$ cat config.mk
export PLATFORM = ihp-sg13g2
export DESIGN_NAME = ib_dispatch_scheduler_flat
export DESIGN_NICKNAME = d
export VERILOG_FILES = /design/src/rtl/ib_dispatch_scheduler_pkg.sv /design/src/rtl/ib_dispatch_scheduler_if.sv /design/src/rtl/ib_dispatch_scheduler_ckpt.sv /design/src/rtl/ib_dispatch_scheduler.sv /design/src/flat_wrapper.sv
export SDC_FILE = /design/constraint.sdc
export NUM_CORES = 1
export LEC_CHECK = 0
export BUFFER_PORTS_ARGS = -buffer_cell sg13g2_buf_2
export CORE_AREA = 25 25 115 118
export CTS_CLUSTER_SIZE = 7
export DETAILED_ROUTE_END_ITERATION = 16
export DIE_AREA = 0 0 140 143
export GPL_ROUTABILITY_DRIVEN = 0
export PLACE_DENSITY = 0.8
export SLEW_MARGIN = 5
export SYNTH_ARGS = -nofsm -noshare
export SYNTH_HDL_FRONTEND = slang
export SYNTH_SLANG_ARGS = --single-unit
$ cat constraint.sdc
create_clock -name clk -period 4 [get_ports clk]
set_input_delay 0.8 -clock clk [delete_from_list [all_inputs] [get_ports clk]]
set_output_delay 0.8 -clock clk [all_outputs]
set_load 0.01 [all_outputs]
$ cat src/rtl/ib_dispatch_scheduler_pkg.sv
// Shared definitions for the instruction-buffer dispatch scheduler.
// Holds the sizing constants, FSM encoding and stall-cause bit positions.
package ib_dispatch_scheduler_pkg;

    localparam int unsigned DISPATCH_WIDTH = 4;
    localparam int unsigned BRANCH_COUNT   = 3;
    localparam int unsigned NUM_CKPT       = 4;
    localparam int unsigned CKPT_LOG       = 3;
    localparam int unsigned AL_LOG         = 7;
    localparam int unsigned IQ_LOG         = 5;
    localparam int unsigned FREG_LOG       = 7;
    localparam int unsigned RECOVER_CYCLES = 2;

    localparam int unsigned AL_W    = AL_LOG + 1;
    localparam int unsigned IQ_W    = IQ_LOG + 1;
    localparam int unsigned FREG_W  = FREG_LOG + 1;
    localparam int unsigned REC_W   = $clog2(RECOVER_CYCLES + 1);
    localparam int unsigned CAUSE_W = 6;
    localparam int unsigned STALL_W = 32;

    localparam int unsigned CAUSE_BUF     = 0;
    localparam int unsigned CAUSE_AL      = 1;
    localparam int unsigned CAUSE_IQ      = 2;
    localparam int unsigned CAUSE_REGS    = 3;
    localparam int unsigned CAUSE_CKPT    = 4;
    localparam int unsigned CAUSE_RECOVER = 5;

    typedef enum logic {
        ST_RUN     = 1'b0,
        ST_RECOVER = 1'b1
    } sched_state_e;

endpackage

$ cat src/rtl/ib_dispatch_scheduler_if.sv
// Scheduler-facing bundle: buffer/back-end status in, stall and dispatch status out.
// master drives the status inputs; slave is the scheduler itself.
interface ib_dispatch_scheduler_if;
    import ib_dispatch_scheduler_pkg::*;

    logic                     flush_i;
    logic                     instBufferReady_i;
    logic [BRANCH_COUNT-1:0]  branchCount_i;
    logic [AL_W-1:0]          alFreeCnt_i;
    logic [IQ_W-1:0]          iqFreeCnt_i;
    logic [FREG_W-1:0]        freeRegCnt_i;
    logic [CKPT_LOG-1:0]      ckptRelease_i;

    logic                     ibStall_o;
    logic                     dispatchFire_o;
    logic [CKPT_LOG-1:0]      ckptFreeCnt_o;
    logic [CAUSE_W-1:0]       stallCause_o;
    logic [STALL_W-1:0]       stallCycles_o;
    logic                     ckptErr_o;

    modport master (
        output flush_i, instBufferReady_i, branchCount_i, alFreeCnt_i,
               iqFreeCnt_i, freeRegCnt_i, ckptRelease_i,
        input  ibStall_o, dispatchFire_o, ckptFreeCnt_o, stallCause_o,
               stallCycles_o, ckptErr_o
    );

    modport slave (
        input  flush_i, instBufferReady_i, branchCount_i, alFreeCnt_i,
               iqFreeCnt_i, freeRegCnt_i, ckptRelease_i,
        output ibStall_o, dispatchFire_o, ckptFreeCnt_o, stallCause_o,
               stallCycles_o, ckptErr_o
    );

endinterface

$ cat src/rtl/ib_dispatch_scheduler_ckpt.sv
// Free branch-checkpoint counter: net allocate/release per cycle, clamped to
// [0, NUM_CKPT] with a sticky error on any clamp; a flush frees every checkpoint.
module ib_ckpt_counter
    import ib_dispatch_scheduler_pkg::*;
(
    input  logic                    clk,
    input  logic                    reset,
    input  logic                    i_flush,
    input  logic [BRANCH_COUNT-1:0] i_alloc,
    input  logic [CKPT_LOG-1:0]     i_release,
    output logic [CKPT_LOG-1:0]     o_count,
    output logic                    o_err
);

    localparam int unsigned SUM_W = CKPT_LOG + 2;

    logic [CKPT_LOG-1:0] r_count;
    logic                r_err;
    logic [SUM_W-1:0]    w_sum;
    logic                w_under;
    logic                w_over;
    logic [CKPT_LOG-1:0] w_next;

    // Two extra bits: the top one flags a negative result, the other absorbs overflow.
    always_comb begin
        w_sum   = SUM_W'(r_count) - SUM_W'(i_alloc) + SUM_W'(i_release);
        w_under = w_sum[SUM_W-1];
        w_over  = ~w_under & (w_sum > SUM_W'(NUM_CKPT));
        w_next  = w_sum[CKPT_LOG-1:0];
        if (w_under) begin
            w_next = '0;
        end else if (w_over) begin
            w_next = CKPT_LOG'(NUM_CKPT);
        end
    end

    always_ff @(posedge clk) begin
        if (reset) begin
            r_count <= CKPT_LOG'(NUM_CKPT);
            r_err   <= 1'b0;
        end else if (i_flush) begin
            r_count <= CKPT_LOG'(NUM_CKPT);
        end else begin
            r_count <= w_next;
            if (w_under | w_over) begin
                r_err <= 1'b1;
            end
        end
    end

    assign o_count = r_count;
    assign o_err   = r_err;

endmodule

$ cat src/rtl/ib_dispatch_scheduler.sv
// Dispatch gate between the instruction buffer and rename: stalls the buffer unless every
// back-end resource can take a full group, and holds a fixed recovery window after flush.
module ib_dispatch_scheduler
    import ib_dispatch_scheduler_pkg::*;
(
    input  logic                   clk,
    input  logic                   reset,
    ib_dispatch_scheduler_if.slave bus
);

    localparam int unsigned CMP_W = (CKPT_LOG > BRANCH_COUNT) ? CKPT_LOG : BRANCH_COUNT;

    sched_state_e            r_state;
    logic [REC_W-1:0]        r_rec_cnt;
    logic [STALL_W-1:0]      r_stall_cycles;

    logic [CKPT_LOG-1:0]     w_ckpt_free;
    logic                    w_ckpt_err;
    logic [CAUSE_W-1:0]      w_cause;
    logic                    w_ok;
    logic                    w_stall_cnt_en;
    logic [BRANCH_COUNT-1:0] w_alloc;

    // One cause bit per failing term; dispatch fires only when none are set.
    always_comb begin
        w_cause                = '0;
        w_cause[CAUSE_BUF]     = ~bus.instBufferReady_i;
        w_cause[CAUSE_AL]      = bus.alFreeCnt_i  < AL_W'(DISPATCH_WIDTH);
        w_cause[CAUSE_IQ]      = bus.iqFreeCnt_i  < IQ_W'(DISPATCH_WIDTH);
        w_cause[CAUSE_REGS]    = bus.freeRegCnt_i < FREG_W'(DISPATCH_WIDTH);
        w_cause[CAUSE_CKPT]    = CMP_W'(w_ckpt_free) < CMP_W'(bus.branchCount_i);
        w_cause[CAUSE_RECOVER] = (r_state == ST_RECOVER) | bus.flush_i;
    end

    assign w_ok    = ~|w_cause;
    assign w_alloc = w_ok ? bus.branchCount_i : '0;

    // Recovery window: a flush (re)loads the counter, RUN resumes once it has drained.
    always_ff @(posedge clk) begin
        if (reset) begin
            r_state   <= ST_RUN;
            r_rec_cnt <= '0;
        end else if (bus.flush_i) begin
            r_state   <= ST_RECOVER;
            r_rec_cnt <= REC_W'(RECOVER_CYCLES - 1);
        end else begin
            case (r_state)
                ST_RECOVER: begin
                    if (r_rec_cnt == '0) begin
                        r_state <= ST_RUN;
                    end else begin
                        r_rec_cnt <= r_rec_cnt - REC_W'(1);
                    end
                end
                default: r_state <= ST_RUN;
            endcase
        end
    end

    // Only genuine resource stalls count: buffer ready, running, not flushing.
    assign w_stall_cnt_en = ~w_ok & bus.instBufferReady_i & (r_state == ST_RUN) & ~bus.flush_i;

    always_ff @(posedge clk) begin
        if (reset) begin
            r_stall_cycles <= '0;
        end else if (w_stall_cnt_en & ~&r_stall_cycles) begin
            r_stall_cycles <= r_stall_cycles + STALL_W'(1);
        end
    end

    ib_ckpt_counter u_ckpt (
        .clk       (clk),
        .reset     (reset),
        .i_flush   (bus.flush_i),
        .i_alloc   (w_alloc),
        .i_release (bus.ckptRelease_i),
        .o_count   (w_ckpt_free),
        .o_err     (w_ckpt_err)
    );

    assign bus.dispatchFire_o = w_ok;
    assign bus.ibStall_o      = ~w_ok;
    assign bus.stallCause_o   = w_cause;
    assign bus.ckptFreeCnt_o  = w_ckpt_free;
    assign bus.stallCycles_o  = r_stall_cycles;
    assign bus.ckptErr_o      = w_ckpt_err;

endmodule

$ cat src/flat_wrapper.sv
// flat-port wrapper written by rule: the top's interface ports become plain ports
module ib_dispatch_scheduler_flat import ib_dispatch_scheduler_pkg::*;
  (clk, reset, bus_flush_i, bus_instBufferReady_i, bus_branchCount_i, bus_alFreeCnt_i, bus_iqFreeCnt_i, bus_freeRegCnt_i, bus_ckptRelease_i, bus_ibStall_o, bus_dispatchFire_o, bus_ckptFreeCnt_o, bus_stallCause_o, bus_stallCycles_o, bus_ckptErr_o);
  ib_dispatch_scheduler_if bus_i ();
  input  logic clk;
  input  logic reset;
  input wire logic [$bits(bus_i.flush_i)-1:0] bus_flush_i;
  input wire logic [$bits(bus_i.instBufferReady_i)-1:0] bus_instBufferReady_i;
  input wire logic [$bits(bus_i.branchCount_i)-1:0] bus_branchCount_i;
  input wire logic [$bits(bus_i.alFreeCnt_i)-1:0] bus_alFreeCnt_i;
  input wire logic [$bits(bus_i.iqFreeCnt_i)-1:0] bus_iqFreeCnt_i;
  input wire logic [$bits(bus_i.freeRegCnt_i)-1:0] bus_freeRegCnt_i;
  input wire logic [$bits(bus_i.ckptRelease_i)-1:0] bus_ckptRelease_i;
  output wire logic [$bits(bus_i.ibStall_o)-1:0] bus_ibStall_o;
  output wire logic [$bits(bus_i.dispatchFire_o)-1:0] bus_dispatchFire_o;
  output wire logic [$bits(bus_i.ckptFreeCnt_o)-1:0] bus_ckptFreeCnt_o;
  output wire logic [$bits(bus_i.stallCause_o)-1:0] bus_stallCause_o;
  output wire logic [$bits(bus_i.stallCycles_o)-1:0] bus_stallCycles_o;
  output wire logic [$bits(bus_i.ckptErr_o)-1:0] bus_ckptErr_o;
  assign bus_i.flush_i = bus_flush_i;
  assign bus_i.instBufferReady_i = bus_instBufferReady_i;
  assign bus_i.branchCount_i = bus_branchCount_i;
  assign bus_i.alFreeCnt_i = bus_alFreeCnt_i;
  assign bus_i.iqFreeCnt_i = bus_iqFreeCnt_i;
  assign bus_i.freeRegCnt_i = bus_freeRegCnt_i;
  assign bus_i.ckptRelease_i = bus_ckptRelease_i;
  assign bus_ibStall_o = bus_i.ibStall_o;
  assign bus_dispatchFire_o = bus_i.dispatchFire_o;
  assign bus_ckptFreeCnt_o = bus_i.ckptFreeCnt_o;
  assign bus_stallCause_o = bus_i.stallCause_o;
  assign bus_stallCycles_o = bus_i.stallCycles_o;
  assign bus_ckptErr_o = bus_i.ckptErr_o;
  ib_dispatch_scheduler u_core (.clk(clk), .reset(reset), .bus(bus_i));
endmodule
Word-level counts from Yosys, hierarchy flattened --
Index checks and enable logic that the tools add are counted. Widths: inputs -> output; s select.
Operators by class: mux-type cells 9, $add $sub $neg 4, equal/unequal tests 1, bitwise operators 12, reductions and logical operators 11, multipliers 0, div/mod/pow operators 0, shift operators 0, order comparisons 5
Operators by type and width (number):
- $add 32x1->32 const B | 1
- $reduce_and 32->1 | 1
- $lt 8x3->1 const B | 2
- $mux 3 | 3
- $lt 6x3->1 const B | 1
- $mux 1 | 6
- $reduce_and 2->1 | 3
- $reduce_or 6->1 | 1
- $add 5x3->5 | 1
- $and 1x1->1 | 5
- $gt 5x3->1 const B | 1
- $not 1->1 | 5
- $reduce_or 4->1 | 1
- $sub 3x3->4 | 1
- $lt 3x3->1 | 1
- $logic_not 1->1 | 2
- $logic_not 2->1 | 1
- $ne 2x2->1 const B | 1
- $or 1x1->1 | 2
- $reduce_bool 2->1 | 1
- $reduce_or 2->1 | 1
- $sub 2x1->2 const B | 1
Word-level totals: bits in writable memories 0, output and inout port bits 44, bits in registers 39, ROM bits 0, bits in latches 0, memories 0, bits of input ports 32, logic and storage cells 49

Depth between registers and ports, before layout --
Gate-level depths: netlist (run 1).
depth after elaboration 9, depth in mapped cells 10, gate-level depth less buffers 8

Hierarchy --
Synthesis (run 1) repeated with hierarchy kept, for this count alone.
Unflattened totals: cell total of the unflattened synthesis 313, area total of the unflattened synthesis 4617.6 sq um
By module, submodules not included:
- ib_dispatch_scheduler | area each 3824.7 sq um, times used 1, seq. area each 1714.6 sq um, cells each 251
- ib_ckpt_counter | area each 792.9 sq um, times used 1, seq. area each 196.0 sq um, cells each 62

Least setup slack after synthesis (run 1) --
OpenSTA, ideal clock, no wires.
kind in2out, start point input port bus_iqFreeCnt_i[5], end point output port bus_dispatchFire_o, path buffers 0, required time 3.200 ns, stages on the path 5, data arrival time 1.402 ns, path slack 1.798 ns, cell sequence or4_2 -> inv_2 -> nor3_2 -> nand4_1 -> inv_1
On the way: longest elaborated chain between the ends 3
RTL lines:
- start: declaration | RTL line flat_wrapper.sv:11 | input wire logic [$bits(bus_i.iqFreeCnt_i)-1:0] bus_iqFreeCnt_i;
- $lt 6x3->1 | RTL line ib_dispatch_scheduler.sv:29 | w_cause[CAUSE_IQ] = bus.iqFreeCnt_i < IQ_W'(DISPATCH_WIDTH);
- named net bus_stallCause_o[2] | RTL line flat_wrapper.sv:17 | output wire logic [$bits(bus_i.stallCause_o)-1:0] bus_stallCause_o;
- $reduce_or 6->1 | RTL line ib_dispatch_scheduler.sv:35 | assign w_ok = ~|w_cause;
- named net bus_ibStall_o | RTL line flat_wrapper.sv:14 | output wire logic [$bits(bus_i.ibStall_o)-1:0] bus_ibStall_o;
- $logic_not 1->1 | RTL line ib_dispatch_scheduler.sv:35
- end: declaration | RTL line flat_wrapper.sv:15 | output wire logic [$bits(bus_i.dispatchFire_o)-1:0] bus_dispatchFire_o;
The timed path passes the listed nets, and every way through them passes these cells.

Worst setup path after layout (run 1) --
start point input port bus_flush_i, end point output port bus_dispatchFire_o
On the way: longest elaborated chain between the ends 3
RTL lines:
- start: declaration | RTL line flat_wrapper.sv:7 | input wire logic [$bits(bus_i.flush_i)-1:0] bus_flush_i;
- $or 1x1->1 | RTL line ib_dispatch_scheduler.sv:32 | w_cause[CAUSE_RECOVER] = (r_state == ST_RECOVER) | bus.flush_i;
- $reduce_or 6->1 | RTL line ib_dispatch_scheduler.sv:35
- $logic_not 1->1 | RTL line ib_dispatch_scheduler.sv:35
No other way between the ends.

==> out/qor.csv, run 1 <==
metric,value,unit
post-synthesis mux area share,0.420,%
Synth top area share,44.2,%
core area,8100,um2
pin count of the biggest net entering global routing,9,
Num CTS Buffers,9,
placed cell count,379,
CTS Sinks,39,
Die ar.,20000,um2
Final Cycle Share,59.5,%
post-synthesis simple-gate area fraction,34.2,%
Total Power,748,uW
min-delay worst type,reg -> reg,
DR vias/cell,5.39,
starting density of the core,53.3,%
Routed WL per cell,22.2,um
Yosys reg bits,39,
fillcell total,421,
fin. max-slew vios,0,
n_diodes,0,
# IOs,76,
Syn Std Cell Area,4320,um2
Synth area leader,dfrbpq_1,
WS Path Type,in -> out,
CTS tree,done,
cell area after layout,5300,um2
setup TNS,0,ns
max-fanout violation count,0,
worst-case clock buffer depth,2,
Root Buffer,buf_4,
Worst VDD drop,1.45,mV
most frequent cells in the layout,"69 x buf_2, 39 x nor2_1, 39 x dfrbpq_1, 39 x tiehi",
CP startpoint kind,input pin,
Tmin final,2.38,ns
Die Y-Extent,143,um
postcts setup bufs,0,
area grow syn2layout,22.6,%
unrepaired setup endpoints after global routing,no,
Routed WL,8650,um
Setup WS post-layout,1.62,ns
Final Hold Vio Count,0,
Synth Instances,271,
worst-skew pair later-pin latency,0.22,ns
DRC viols,0,
grt total ovfl,0,
critical path data arrival time,1.58,ns
pre-CTS setup slack,1.52,ns
Slew headroom,82.5,%
compound-gate portion of the synthesized area,5.58,%
Setup-failing EPs final,0,
number of detailed-route iterations in the first pass,4,
Worst Skew,0.00293,ns
CTS H-tree depth,3,
XOR/XNOR Fraction of Synth Area,9.74,%
largest family of logic cells by synthesized area,simple AND/OR/NAND/NOR gates,
fin cells,389,
Critical Path End Type,output pin,
max cap viols,0,
Worst Path Required,3.20,ns
CTS Hold Bufs,0,
sequential area share after synthesis,44.2,%
vias in the first global route,2131,
Mapped Avg Cell Area,15.9,um2
GRT Total Usage,6.11,%
Nets,422,
post-cts resize count,0,
via count,2097,
number of buffers added on ports,69,
achievable frequency,420,MHz
status,completed,
"Primary FF master, synth",dfrbpq_1,
Die W,140,um
"CTS clk-pin slew, worst paths",0.04,ns
FP Rows,24,
Max Fanout on Critical Path,6,
Metal4 Wirelength,133,um
HPWL Detailed,7240,um
"Distinct cells, synth",38,
first-pass GRT wire length,13500,um
worst slew pin tran,0.439,ns
initial antenna violation count,0,
"Cell Area, Placed",5160,um2
Pwr Density,141,nW/um2
synth top area cells,"dfrbpq_1 44%, nor2_1 6.6%, xor2_1 5.0%",
share of cells above drive strength 1,24.2,%
ANT nets after route,0,
leakage power,198,nW
TAP cells,0,
warnings from Yosys,1,
1st-iter DRT viols,134,
"commonest non-fill, non-tap cell in the layout",buf_2,
DR WL Metal3,3910,um
WL Metal2,4610,um
==> logic make-up (layout without fill, tap and decap cells) <==
family,count (synthesis),in the layout
AND/OR/NAND/NOR,149,149
XOR/XNOR,29,29
multiplexers,1,1
other,1,39
buffers and inverters,29,109
AO/OA/AOI/OAI,23,23
flip-flops,39,39
==> metal layers <==
layer	vias up	part of all wire (%)	global-route usage [%]
Metal1	1155	-	-
Metal2	910	53	15.8
Metal3	32	45	9.47
Metal4	0	1.5	0
Metal5	-	0	0
==> worst paths after layout <==
check,start,to,slack [ns],cells past startpoint
max,bus_flush_i,bus_dispatchFire_o,1.62,7
min,u_core.r_rec_cnt[1],u_core.r_rec_cnt[1],0.30,1
max reg2reg,u_core.u_ckpt.o_count[0],u_core.bus.stallCycles_o[2],2.23,8
min reg2reg,u_core.r_rec_cnt[1],u_core.r_rec_cnt[1],0.30,1
==> synth_stat cells, types with 2 or more instances <==
cell / count
nand2_1: 21
nor2_1: 39
and4_1: 8
dfrbpq_1: 39
nand2b_1: 3
nor3_2: 3
a21oi_1: 7
nand4_1: 10
xnor2_1: 14
buf_1: 4
a21o_1: 2
xor2_1: 15
a22oi_1: 2
nor4_1: 3
and2_1: 12
o21ai_1: 8
a221oi_1: 3
or3_1: 3
inv_1: 20
and3_1: 10
buf_4: 2
nor4_2: 6
nor2b_1: 3
nand3_1: 13
nor3_1: 8
==> critical path, cell delays in order <==
cell	delay [ns]
buf_2	0.09
nor2_2	0.09
inv_1	0.07
nor3_2	0.09
nand4_1	0.28
inv_1	0.07
buf_2	0.10
==> registers in the layout, summed over array words and instances (netlist names) <==
| signal | count |
|---|---|
| u_core.u_ckpt.o_count | 3 |
| u_core.r_state | 1 |
| u_core.bus.stallCycles_o | 32 |
| u_core.r_rec_cnt | 2 |
| u_core.u_ckpt.o_err | 1 |
==> where the power goes <==
part           total [mW]  switching [mW]  internal (mW)
combinational      0.0472          0.0280         0.0192
sequential          0.531         0.00205          0.529
clock               0.170          0.0866         0.0831
==> area by class of cell <==
| class | instances | area (um2) | area share, % |
|---|---|---|---|
| tie | 39 | 283 | 5.34 |
| clock inverter | 1 | 5.44 | 0.103 |
| multi-input combinational | 202 | 2160 | 40.8 |
| sequential | 39 | 1910 | 36.1 |
| inverter | 21 | 116 | 2.19 |
| timing repair buffer | 78 | 691 | 13.1 |
| clock buffer | 9 | 131 | 2.47 |
==> through the flow <==
stage / util (%) / hold slack [ns]
2_1_floorplan: - / 0.271
3_5_place_dp: 63.7 / 0.291
6_report: 65.4 / 0.301
5_1_grt: 65.4 / 0.325
4_1_cts: 65.4 / 0.306
3_3_place_gp: 63.7 / 0.283
(Power assumes the default switching activity.)
==> inputs of run 2 (changes only) <==
--- a/config.mk
+++ b/config.mk
@@ -6,12 +6,12 @@
 export NUM_CORES = 1
 export LEC_CHECK = 0
 export BUFFER_PORTS_ARGS = -buffer_cell sg13g2_buf_2
-export CORE_AREA = 25 25 115 118
+export CORE_AREA = 25 25 117 120
 export CTS_CLUSTER_SIZE = 7
 export DETAILED_ROUTE_END_ITERATION = 16
-export DIE_AREA = 0 0 140 143
+export DIE_AREA = 0 0 142 145
 export GPL_ROUTABILITY_DRIVEN = 0
-export PLACE_DENSITY = 0.8
+export PLACE_DENSITY = 0.77
 export SLEW_MARGIN = 5
 export SYNTH_ARGS = -nofsm -noshare
 export SYNTH_HDL_FRONTEND = slang
==> constraint.sdc (replaced) <==
create_clock -name clk -period 2.3 [get_ports clk]
set_input_delay 0.46 -clock clk [delete_from_list [all_inputs] [get_ports clk]]
set_output_delay 0.46 -clock clk [all_outputs]
set_load 0.01 [all_outputs]
==> run 2 against run 1 <==
  * Register-to-register slack lost 1.7 ns
  * Utilization shrank 1.3 points
  * Cell area grew 0.17%
  * Die area grew 2.8%
  * Setup slack lost 1.1 ns
  * Hold slack gained 0.0023 ns
==> out/qor.csv, run 2 (synthesis gave the netlist of run 1 again) <==
metric,value,unit
post-cts resize count,0,
crit path cell chain,nand3_1 -> nor4_2 -> and4_1 -> a221oi_1 -> buf_2 -> buf_1 -> nand3_1 -> xnor2_1 -> nor2b_1,
number of buffers added on ports,69,
worst reg-to-reg path cell count,9,
pin count of the biggest net entering global routing,9,
worst-case clock buffer depth,2,
most frequent cells in the layout,"70 x buf_2, 39 x nor2_1, 39 x dfrbpq_1, 39 x tiehi",
Die Y-Extent,145,um
Worst Path Required,2.40,ns
"commonest non-fill, non-tap cell in the layout",buf_2,
cell area after layout,5310,um2
area grow syn2layout,22.8,%
Critical Path Max Stage Delay,0.28,ns
TAP cells,0,
FP Rows,24,
Final Cycle Share,76.4,%
postcts setup bufs,0,
min-delay worst type,reg -> reg,
Hold Path Depth,1,
via count,2084,
Crit-path slowest cell,and4_1,
leakage power,200,nW
stages on the worst setup path,9,
WL Metal2,4460,um
"CTS clk-pin slew, worst paths",0.04,ns
status,completed,
ANT nets after route,0,
CP startpoint kind,register,
Nets,423,
max cap viols,0,
Max Fanout on Critical Path,7,
fin. max-slew vios,0,
core area,8270,um2
Tmin final,1.76,ns
GRT Total Usage,5.53,%
HPWL Detailed,7200,um
Worst VDD drop,2.81,mV
"Buf+Inv Stages, Crit Path",2,
starting density of the core,52.2,%
Setup-failing EPs final,0,
Critical Path End Type,register,
"Cell Area, Placed",5170,um2
CTS Sinks,39,
number of detailed-route iterations in the first pass,4,
vias in the first global route,2057,
Root Buffer,buf_4,
initial antenna violation count,0,
# IOs,76,
worst-skew pair later-pin latency,0.22,ns
DR vias/cell,5.34,
share of cells above drive strength 1,24.4,%
max-fanout violation count,0,
unrepaired setup endpoints after global routing,no,
Slew headroom,88.9,%
Die ar.,20600,um2
worst slew pin tran,0.278,ns
achievable frequency,569,MHz
CTS tree,done,
DRC viols,0,
Top delay family on crit path,simple AND/OR/NAND/NOR gates,
CTS Hold Bufs,0,
most frequent cell on the critical path,nand3_1,
Routed WL,8710,um
setup TNS,0,ns
max reg flops,32,
Final Hold Vio Count,0,
n_diodes,0,
critical path data arrival time,1.85,ns
DR WL Metal3,4070,um
first-pass GRT wire length,12800,um
Die W,142,um
Metal4 Wirelength,178,um
WS Path Type,reg -> reg,
Routed WL per cell,22.3,um
Worst Skew,0.00416,ns
CTS H-tree depth,3,
Num CTS Buffers,9,
1st-iter DRT viols,98,
Pwr Density,244,nW/um2
grt total ovfl,0,
run 2: cell types whose count changed in the layout (fill, tap and decap cells not counted):
cell and change:
buf_2 +1
run 2: area by class of cell:
cell class,count,area [um2]
fillers,473,2970
inverters,21,116
flip-flops and latches,39,1910
multi-input cells,202,2160
clock inverters,1,5.44
tie cells,39,283
repair buffers,79,700
clock buffers,9,131
run 2: final timing paths:
check	startpoint	end	slack (ns)
worst max-delay path	u_core.bus.stallCycles_o[0]	u_core.bus.stallCycles_o[13]	0.54
worst min-delay path	u_core.r_rec_cnt[1]	u_core.r_rec_cnt[1]	0.30
worst max register to register	u_core.bus.stallCycles_o[0]	u_core.bus.stallCycles_o[13]	0.54
worst min register to register	u_core.r_rec_cnt[1]	u_core.r_rec_cnt[1]	0.30
run 2: layer usage:
metal   share of wire, %  GRT usage, %
Metal2                51          13.1
Metal5                 0             0
Metal4               2.0             0
Metal3                47          9.39
run 2: report_power, final:
group          internal, mW  switching [mW]
clock                 0.145           0.147
combinational        0.0336          0.0480
sequential            0.920         0.00384
run 2: metrics by stage:
step	cells	worst slack (ns)	util (%)	total power [mW]	hold slack, ns
finish	390	0.542	64.1	1.30	0.304
global route	390	0.418	64.1	1.34	0.317
CTS	390	0.543	64.1	1.31	0.303
detailed placement	380	0.368	62.5	1.01	0.289
global placement	380	0.361	62.5	1.01	0.287
floorplan	309	0.656	-	0.983	0.271
==> inputs of run 3 (changes only) <==
--- a/config.mk
+++ b/config.mk
@@ -5,6 +5,7 @@
 export SDC_FILE = /design/constraint.sdc
 export NUM_CORES = 1
 export LEC_CHECK = 0
+export ABC_AREA = 1
 export BUFFER_PORTS_ARGS = -buffer_cell sg13g2_buf_2
 export CORE_AREA = 25 25 117 120
 export CTS_CLUSTER_SIZE = 7
==> constraint.sdc (replaced) <==
create_clock -name clk -period 1.7 [get_ports clk]
set_input_delay 0.34 -clock clk [delete_from_list [all_inputs] [get_ports clk]]
set_output_delay 0.34 -clock clk [all_outputs]
set_load 0.01 [all_outputs]
==> run 3 against run 2 <==
  * The flow now finishes with violations (negative setup slack)
  * Wire length increased by 7.8%
  * Via count increased by 17%
  * Cell area increased by 11%
  * Hold slack got worse by 0.046 ns
  * Clock power increased by 36%
  * Die area unchanged
  * Sequential share of layout area decreased by 3.5 points
  * Sequential power increased by 35%
  * Critical path depth increased by 3
  * First-iteration DRC count increased by 63%
  * Largest power group unchanged
==> out/qor.csv, run 3 <==
metric,value,unit
Max Fanout on Critical Path,4,
Syn Std Cell Area,4350,um2
synth top area cells,"dfrbpq_1 44%, nand2_1 12%, nand3_1 6.5%",
WS Path Type,reg -> reg,
Die ar.,20600,um2
min-delay worst type,in -> reg,
DRC viols,0,
Worst Skew,0.00664,ns
Setup WS post-layout,-0.0452,ns
share of cells above drive strength 1,27.5,%
initial antenna violation count,0,
max cap viols,0,
fin. max-slew vios,0,
number of detailed-route iterations in the first pass,4,
Synth Instances,325,
Worst Path Required,1.80,ns
DR vias/cell,5.01,
warnings from Yosys,1,
crit path cell chain,nand3_1 -> nor3_2 -> nand4_1 -> nor3_2 -> nand4_1 -> nor3_2 -> nand4_1 -> buf_4 -> nand2_2 -> buf_2 -> o21ai_1 -> nor2_1,
grt total ovfl,0,
leakage power,176,nW
max reg flops,32,
CTS tree,done,
CTS Sinks,39,
achievable frequency,573,MHz
"CTS clk-pin slew, worst paths",0.04,ns
pin count of the biggest net entering global routing,9,
Critical Path Max Stage Delay,0.18,ns
Root Buffer,buf_4,
ANT nets after route,0,
number of buffers added on ports,69,
worst-case clock buffer depth,2,
CTS H-tree depth,3,
CP startpoint kind,register,
Worst VDD drop,3.73,mV
Comb pwr share,6.9,%
Num CTS Buffers,9,
Crit-path slowest cell,dfrbpq_1,
worst-skew pair later-pin latency,0.23,ns
worst slew pin tran,0.211,ns
Setup-failing EPs final,17,
"Primary FF master, synth",dfrbpq_1,
Slew headroom,91.6,%
via count,2440,
Clk network pwr share,22.5,%
Tmin final,1.75,ns
Die W,142,um
critical path data arrival time,1.85,ns
Yosys reg bits,39,
vias in the first global route,2460,
final core utilization,71.1,%
FP Rows,24,
Synth top area share,43.9,%
worst reg-to-reg path cell count,12,
Switch Pwr,277,uW
Die Y-Extent,145,um
CTS Hold Bufs,0,
failing checks,negative setup slack,
cell area after layout,5880,um2
sw frac,15.7,%
Final Hold Vio Count,0,
"Cell Area, Placed",5460,um2
Routed WL per cell,19.3,um
# IOs,76,
"count leader, synth",nand2_1,
HPWL Detailed,7580,um
unrepaired setup endpoints after global routing,yes,
status,"finished, violations left",
Flop pwr share,70.6,%
Nets,520,
Critical Path End Type,register,
TAP cells,0,
Hold Path Depth,2,
area grow syn2layout,35.2,%
Internal,1.49,mW
starting density of the core,52.5,%
1st-iter DRT viols,160,
Final Cycle Share,103,%
fillcell total,428,
"commonest non-fill, non-tap cell in the layout",buf_2,
Mapped Avg Cell Area,13.4,um2
max-fanout violation count,0,
synth cell count leaders,"74 x nand2_1, 47 x inv_1, 39 x dfrbpq_1, 31 x nand3_1",
first-pass GRT wire length,14900,um
core area,8270,um2
Synth area leader,dfrbpq_1,
sequential area share after synthesis,43.9,%
Pwr Density,301,nW/um2
GRT Total Usage,6.36,%
n_diodes,0,
"Distinct cells, synth",26,
Routed WL,9380,um
most frequent cells in the layout,"75 x buf_2, 59 x nand2_1, 48 x inv_1",
## run 3: logic make-up (layout without fill, tap and decap cells)
logic type | Yosys count | count (layout) | share of synthesized area (%)
DFF | 39 | 39 | 43.9
AOI/OAI and AO/OA | 34 | 34 | 7.10
buffers and inverters | 58 | 182 | 9.14
other | 1 | 39 | 0.167
and+or+nand+nor | 179 | 179 | 35.0
xor gates and xnor gates | 14 | 14 | 4.67
## run 3: repair_timing
action | 4_1_cts | 5_1_grt
pin swaps | 9 | 6
gates resized for setup | 20 | 17
endpoints found under the hold margin | 0 | 0
endpoints found under the setup margin | 16 | 34
setup buffers | 12 | 8
## run 3: critical path, delay by kind of cell, from the launching register on
family,cells,cell delay [ns]
AOI/OAI and AO/OA,1,0.06
buffers and inverters,2,0.23
DFF,1,0.18
and+or+nand+nor,9,1.14
## run 3: power by group through the flow
stage / Sequential (mW) / Combinational, mW / Clock, mW
2_1_floorplan: 1.26 / 0.0648 / 0
3_3_place_gp: 1.26 / 0.113 / 0
3_5_place_dp: 1.26 / 0.116 / 0
4_1_cts: 1.25 / 0.119 / 0.408
5_1_grt: 1.25 / 0.137 / 0.446
6_report: 1.25 / 0.122 / 0.397
## run 3: area by class of cell
cell class | instances | area (um2) | area share [%]
inverters | 48 | 263 | 4.48
repair buffers | 124 | 1120 | 19.0
tie cells | 39 | 283 | 4.81
clock buffers | 9 | 131 | 2.22
flip-flops and latches | 39 | 1910 | 32.5
clock inverters | 1 | 5.44 | 0.0926
multi-input cells | 227 | 2170 | 36.9
## run 3: per-stage QoR
stage	hold WS, ns	setup WS (ns)	power, mW	cells	setup TNS, ns
floorplan	0.265	0.0234	1.33	363	0
global placement	0.281	0.00795	1.37	458	0
detailed placement	0.288	-0.0903	1.38	458	-0.349
CTS	0.247	-0.0263	1.77	480	-0.0459
global route	0.233	-0.173	1.83	487	-4.29
finish	0.258	-0.0452	1.77	487	-0.377
## run 3: metal layers
| metal | global-route usage (%) | share of wire, % | wire, um |
|---|---|---|---|
| Metal4 | 0 | 1.7 | 159 |
| Metal5 | 0 | 0.043 | 4 |
| Metal2 | 17.0 | 63 | 5870 |
| Metal3 | 9.28 | 36 | 3350 |
## run 3: worst paths after layout
kind	endpoint	from	slack, ns
min reg2reg	u_core.r_rec_cnt[1]	u_core.r_rec_cnt[1]	0.30
max reg2reg	u_core.bus.stallCycles_o[1]	u_core.bus.stallCycles_o[2]	-0.05
max	u_core.bus.stallCycles_o[1]	u_core.bus.stallCycles_o[2]	-0.05
min	u_core.bus.stallCycles_o[11]	reset	0.26
